## src/rtl/fir_pkg.sv

```systemverilog
// Shared sizing and write-FSM encoding for the sample ping-pong buffer.
package fir_pkg;

  localparam int unsigned TAPS   = 128;
  localparam int unsigned DATA_W = 16;
  localparam int unsigned ADDR_W = $clog2(TAPS);

  localparam logic [7:0] DropMax = 8'hFF;

  typedef enum logic {
    StFill = 1'b0,
    StFull = 1'b1
  } wr_state_e;

endpackage

```

## src/rtl/sample_bank_ram.sv

```systemverilog
// Two banks of samples in one simple dual-port RAM; bank chosen by the address MSB.
module sample_bank_ram #(
  parameter int unsigned DATA_W = 16,
  parameter int unsigned ADDR_W = 7
) (
  input  logic              clk,
  input  logic              rst,
  input  logic              wr_en,
  input  logic [ADDR_W:0]   wr_addr,
  input  logic [DATA_W-1:0] wr_data,
  input  logic [ADDR_W:0]   rd_addr,
  output logic [DATA_W-1:0] rd_data
);

  localparam int unsigned Depth = 2 ** (ADDR_W + 1);

  logic [DATA_W-1:0] mem [Depth];

  // Storage is deliberately not reset; only the read register is.
  always_ff @(posedge clk) begin
    if (wr_en) begin
      mem[wr_addr] <= wr_data;
    end
  end

  always_ff @(posedge clk or posedge rst) begin
    if (rst) begin
      rd_data <= '0;
    end else begin
      rd_data <= mem[rd_addr];
    end
  end

endmodule

```

## src/rtl/sample_pingpong_buffer.sv

```systemverilog
// Ping-pong sample store: fills one bank while the DA engine reads the other.
module sample_pingpong_buffer
  import fir_pkg::*;
#(
  parameter int unsigned TAPS   = fir_pkg::TAPS,
  parameter int unsigned DATA_W = fir_pkg::DATA_W,
  parameter int unsigned ADDR_W = $clog2(TAPS)
) (
  input  logic              clk,
  input  logic              rst,
  input  logic              in_valid,
  input  logic [DATA_W-1:0] in_data,
  output logic              in_ready,
  input  logic              flush,
  input  logic              swap_req,
  output logic              buffer_ready,
  output logic              bank_sel,
  output logic [ADDR_W:0]   fill_count,
  input  logic [ADDR_W-1:0] rd_addr,
  output logic [DATA_W-1:0] rd_data,
  output logic [7:0]        drop_count
);

  localparam logic [ADDR_W:0] LastIdx = (ADDR_W + 1)'(TAPS - 1);
  localparam logic [ADDR_W:0] CntOne  = (ADDR_W + 1)'(1);

  wr_state_e state;

  logic            wr_en;
  logic [ADDR_W:0] wr_addr;
  logic [ADDR_W:0] rd_addr_full;

  always_comb begin
    wr_en        = in_valid && (state == StFill) && !flush;
    wr_addr      = {bank_sel, fill_count[ADDR_W-1:0]};
    rd_addr_full = {~bank_sel, rd_addr};
  end

  // Priority within a cycle: flush, then swap, then write.
  always_ff @(posedge clk or posedge rst) begin
    if (rst) begin
      state        <= StFill;
      in_ready     <= 1'b1;
      buffer_ready <= 1'b0;
      bank_sel     <= 1'b0;
      fill_count   <= '0;
      drop_count   <= '0;
    end else if (flush) begin
      state        <= StFill;
      in_ready     <= 1'b1;
      buffer_ready <= 1'b0;
      bank_sel     <= 1'b0;
      fill_count   <= '0;
      drop_count   <= '0;
    end else begin
      unique case (state)
        StFill: begin
          if (in_valid) begin
            fill_count <= fill_count + CntOne;
            if (fill_count == LastIdx) begin
              state        <= StFull;
              in_ready     <= 1'b0;
              buffer_ready <= 1'b1;
            end
          end
        end
        StFull: begin
          if (in_valid && (drop_count != DropMax)) begin
            drop_count <= drop_count + 8'd1;
          end
          if (swap_req) begin
            state        <= StFill;
            in_ready     <= 1'b1;
            buffer_ready <= 1'b0;
            bank_sel     <= ~bank_sel;
            fill_count   <= '0;
          end
        end
        default: state <= StFill;
      endcase
    end
  end

  sample_bank_ram #(
    .DATA_W(DATA_W),
    .ADDR_W(ADDR_W)
  ) u_ram (
    .clk    (clk),
    .rst    (rst),
    .wr_en  (wr_en),
    .wr_addr(wr_addr),
    .wr_data(in_data),
    .rd_addr(rd_addr_full),
    .rd_data(rd_data)
  );

endmodule
```

## config.mk

```make
export PLATFORM = asap7
export DESIGN_NAME = sample_pingpong_buffer
export DESIGN_NICKNAME = d
export VERILOG_FILES = /design/src/rtl/fir_pkg.sv /design/src/rtl/sample_bank_ram.sv /design/src/rtl/sample_pingpong_buffer.sv
export SDC_FILE = /design/constraint.sdc
export NUM_CORES = 2
export LEC_CHECK = 0
export BUFFER_PORTS_ARGS = -buffer_cell BUFx4_ASAP7_75t_R
export CAP_MARGIN = 20
export CORE_MARGIN = 1
export CORE_UTILIZATION = 35
export CORNER = TC
export DETAILED_ROUTE_END_ITERATION = 7
export GPL_TIMING_DRIVEN = 1
export PLACE_DENSITY_LB_ADDON = 0.12
export SYNTH_ARGS = -nofsm -noshare
export SYNTH_HDL_FRONTEND = slang
export SYNTH_SLANG_ARGS = --single-unit
```

## constraint.sdc

```tcl
# times in ps, capacitances in fF
create_clock -name clk -period 940 [get_ports clk]
set_input_delay 188 -clock clk [delete_from_list [all_inputs] [get_ports clk]]
set_output_delay 188 -clock clk [all_outputs]
set_load 2 [all_outputs]
```

==> flow_metrics.env <==
export IMPL_finalCritPeriodShare_pct=71.4
export IMPL_ant_nets=0
export IMPL_fp_dieH_um=90.7
export IMPL_ys_types=43
export IMPL_syn_inst=21648
export IMPL_synth_avg_cell_area_sq_um=0.127
export IMPL_finalSetupViolations=0
export IMPL_drt_pass1_iter_count=5
export IMPL_fin_hold_ws_ps=57.8
export IMPL_synth_area_leader_cell="DFFHQNx1"
export IMPL_drv_cap=0
export IMPL_fmax_mhz=1490
export IMPL_synth_most_common_cell="AO21x1"
export IMPL_fin_nets=20348
export IMPL_setup_ws_ps=269
export IMPL_critical_path_required_ps=1075
export IMPL_final_max_slew_viol_count=6
export IMPL_synthTopCellsByCount="AO21x1 (5,430), NOR2x1 (4,210), DFFHQNx1 (4,096)"
export IMPL_postCtsSetupBuffers=0
export IMPL_instances_no_fill=21676
export IMPL_finalHoldViolCount=0
export IMPL_cts_buffer_depth=4
export IMPL_grt_usage_pct=11.7
export IMPL_cp_arrival_ps=806
export IMPL_async_flop_share_pct=0.871
export IMPL_power_leakage_nw=2700
export IMPL_synthFlopType="DFFHQNx1"
export IMPL_antenna_cells=0
export IMPL_skew_ps=21.7
export IMPL_status="finished, violations left"
export IMPL_drc=0
export IMPL_cts_resized=0
export IMPL_core_area_sq_um=7850
export IMPL_area_growth_pct=2.63
export IMPL_rows=328
export IMPL_slew_headroom_pct=-0.412
export IMPL_grt_pass1_vias=158824
export IMPL_htree_levels=4
export IMPL_routed_wl_um=84500
export IMPL_grt_pass1_wl_um=115000
export IMPL_tns_ps=0
export IMPL_gp_congestion=0.576
export IMPL_route_detailed_wl_per_inst_um=3.90
export IMPL_critPathMaxFanout=35
export IMPL_ir_worst_vdd_mv=2.47
export IMPL_drive_gt1_share_pct=18.2
export IMPL_dp_cells=21227
export IMPL_vias_per_cell=8.81
export IMPL_p_per_area_nw_per_um2=3950
export IMPL_violations="max-slew violations"
export IMPL_path_class="in -> reg"
export IMPL_port_buffers=62
export IMPL_start_kind="primary input"
export IMPL_gr_total_overflow=0
export IMPL_max_slew_worst_pin_slew_ps=321
export IMPL_cts_tree="done"
export IMPL_die_w_um=90.7
export IMPL_dp_hpwl_um=49800
export IMPL_floorplan_die_area_sq_um=8230
export IMPL_cts_hold_buf=0
export IMPL_min_path_type="in -> reg"
export IMPL_worstSkewPairLatency_ps=161
export IMPL_clock_tree_root_cell="BUFx24"
export IMPL_drt_iter0_markers=4081
export IMPL_yosys_warnings=1
export IMPL_synth_ff_latch_count=4132
export IMPL_rsz0062_at_grt="false"
export IMPL_grt_max_degree=106
export IMPL_netlist_area_sq_um=2760
export IMPL_vias=191035
export IMPL_cts_made_buffers=238
export IMPL_ys_top_cells_by_area="DFFHQNx1 (43%), AO21x1 (17%), NOR2x1 (13%), BUFx2 (5.0%), OA211x2 (4.6%)"
export IMPL_synth_top_area_share_pct=43.3
export IMPL_pin_count=63
export IMPL_cts_num_sinks=4132
export IMPL_clk_pin_slew_ps=16
export IMPL_detailedPlace_worstSlack_ps=167
export IMPL_min_period_ps=671
export IMPL_ys_seq_area_share_pct=43.8
export IMPL_worstSetupEndpointType="register"
export IMPL_initial_core_util_pct=35.1
[metal layers]
metal | vias up | wire length (um) | global-route usage [%]
M5 | 8 | 1410 | 1.34
M6 | 0 | 36 | 0.0224
M1 | 69555 | - | -
M4 | 679 | 6530 | 2.60
M2 | 111886 | 37200 | 29.7
M3 | 8907 | 39300 | 23.3
M7 | - | 0 | 0
[area by class of cell]
class                   instances  area (sq um)
fillers                     36900          5020
tie cells                      36          1.57
repair buffers                506          57.8
flip-flops and latches       4132          1210
inverters                     818          36.2
clock buffers                 390           129
multi-input cells           14588          1350
clock inverters                55          8.09
well taps                    1151          33.6
[layout by cell type (no fill, tap or decap), drive strengths merged]
cell	instances
AND2	1095
AND3	115
AND4	14
AND5	1
AO21	5430
AO22	1
AO221	68
AO222	1
AO31	3
AO32	40
AO33	73
AOI21	178
AOI211	153
AOI22	3
BUF	896
CKINVDC	10
DFFASRHQN	36
DFFHQN	4096
INV	863
NAND2	1141
NAND3	2
NOR2	4210
OA21	64
OA211	1093
OA22	4
OA221	5
OA222	6
OA31	2
OA33	96
OAI21	112
OAI22	37
OR2	333
OR3	156
OR4	136
OR5	11
TIEHI	36
XNOR2	4
XOR2	1
[cell families after synthesis]
kind of cell | synth area share [%]
AO/OA/AOI/OAI | 26.1
AND/OR/NAND/NOR | 23.0
flip-flops | 43.8
buffers and inverters | 7.05
XOR/XNOR | 0.0291
other | 0.00159
[state kept, by name, indices dropped and copies added (netlist names)]
name and count:
fill_count 8, buffer_ready 1, u_ram.rd_data 16, state 1
in_ready 1, bank_sel 1, drop_count 8, u_ram.mem 4096
[metrics by stage]
stage,util [%],area [sq um],total power [W]
after floorplan,-,2760,0.00604
final,36.0,2830,0.0112
after global routing,36.0,2830,0.0114
after global placement,34.2,2690,0.00624
after detailed placement,34.2,2690,0.00624
after CTS,36.0,2830,0.0112
[power by group]
group / leakage [nW] / total [W] / switching (W) / internal [W]
combinational: 1610 / 0.000785 / 0.000495 / 0.000288
clock: 214 / 0.00509 / 0.00201 / 0.00308
sequential: 873 / 0.00528 / 0.0000344 / 0.00525
total: 2700 / 0.0112 / 0.00254 / 0.00862
[final timing paths]
kind / startpoint / end / slack, ps / depth (start not counted)
setup / recovery: rd_addr[1] / u_ram.rd_data[2]$_DFF_PP0_ / 269 / 11
hold / removal: flush / drop_count[4]$_DFFE_PP0P_ / 58 / 2
setup reg to reg: fill_count[1]$_DFFE_PP0P_ / u_ram.mem[158][0]$_DFFE_PP_ / 328 / 7
hold reg to reg: buffer_ready$_DFFE_PP0P_ / buffer_ready$_DFFE_PP0P_ / 59 / 1
max in group asynchronous: rst / u_ram.rd_data[13]$_DFF_PP0_ / 775 / 3
min in group asynchronous: rst / buffer_ready$_DFFE_PP0P_ / 72 / 3
[worst max-delay path, stage by stage]
cell,delay [ps]
BUFx12,25
INVx8,67
BUFx6f,45
BUFx6f,30
BUFx3,65
AO21x1,29
AOI21x1,10
OA33x2,51
AO21x1,39
AO21x1,53
OA221x2,46
Power figures use the tool's default switching activity.
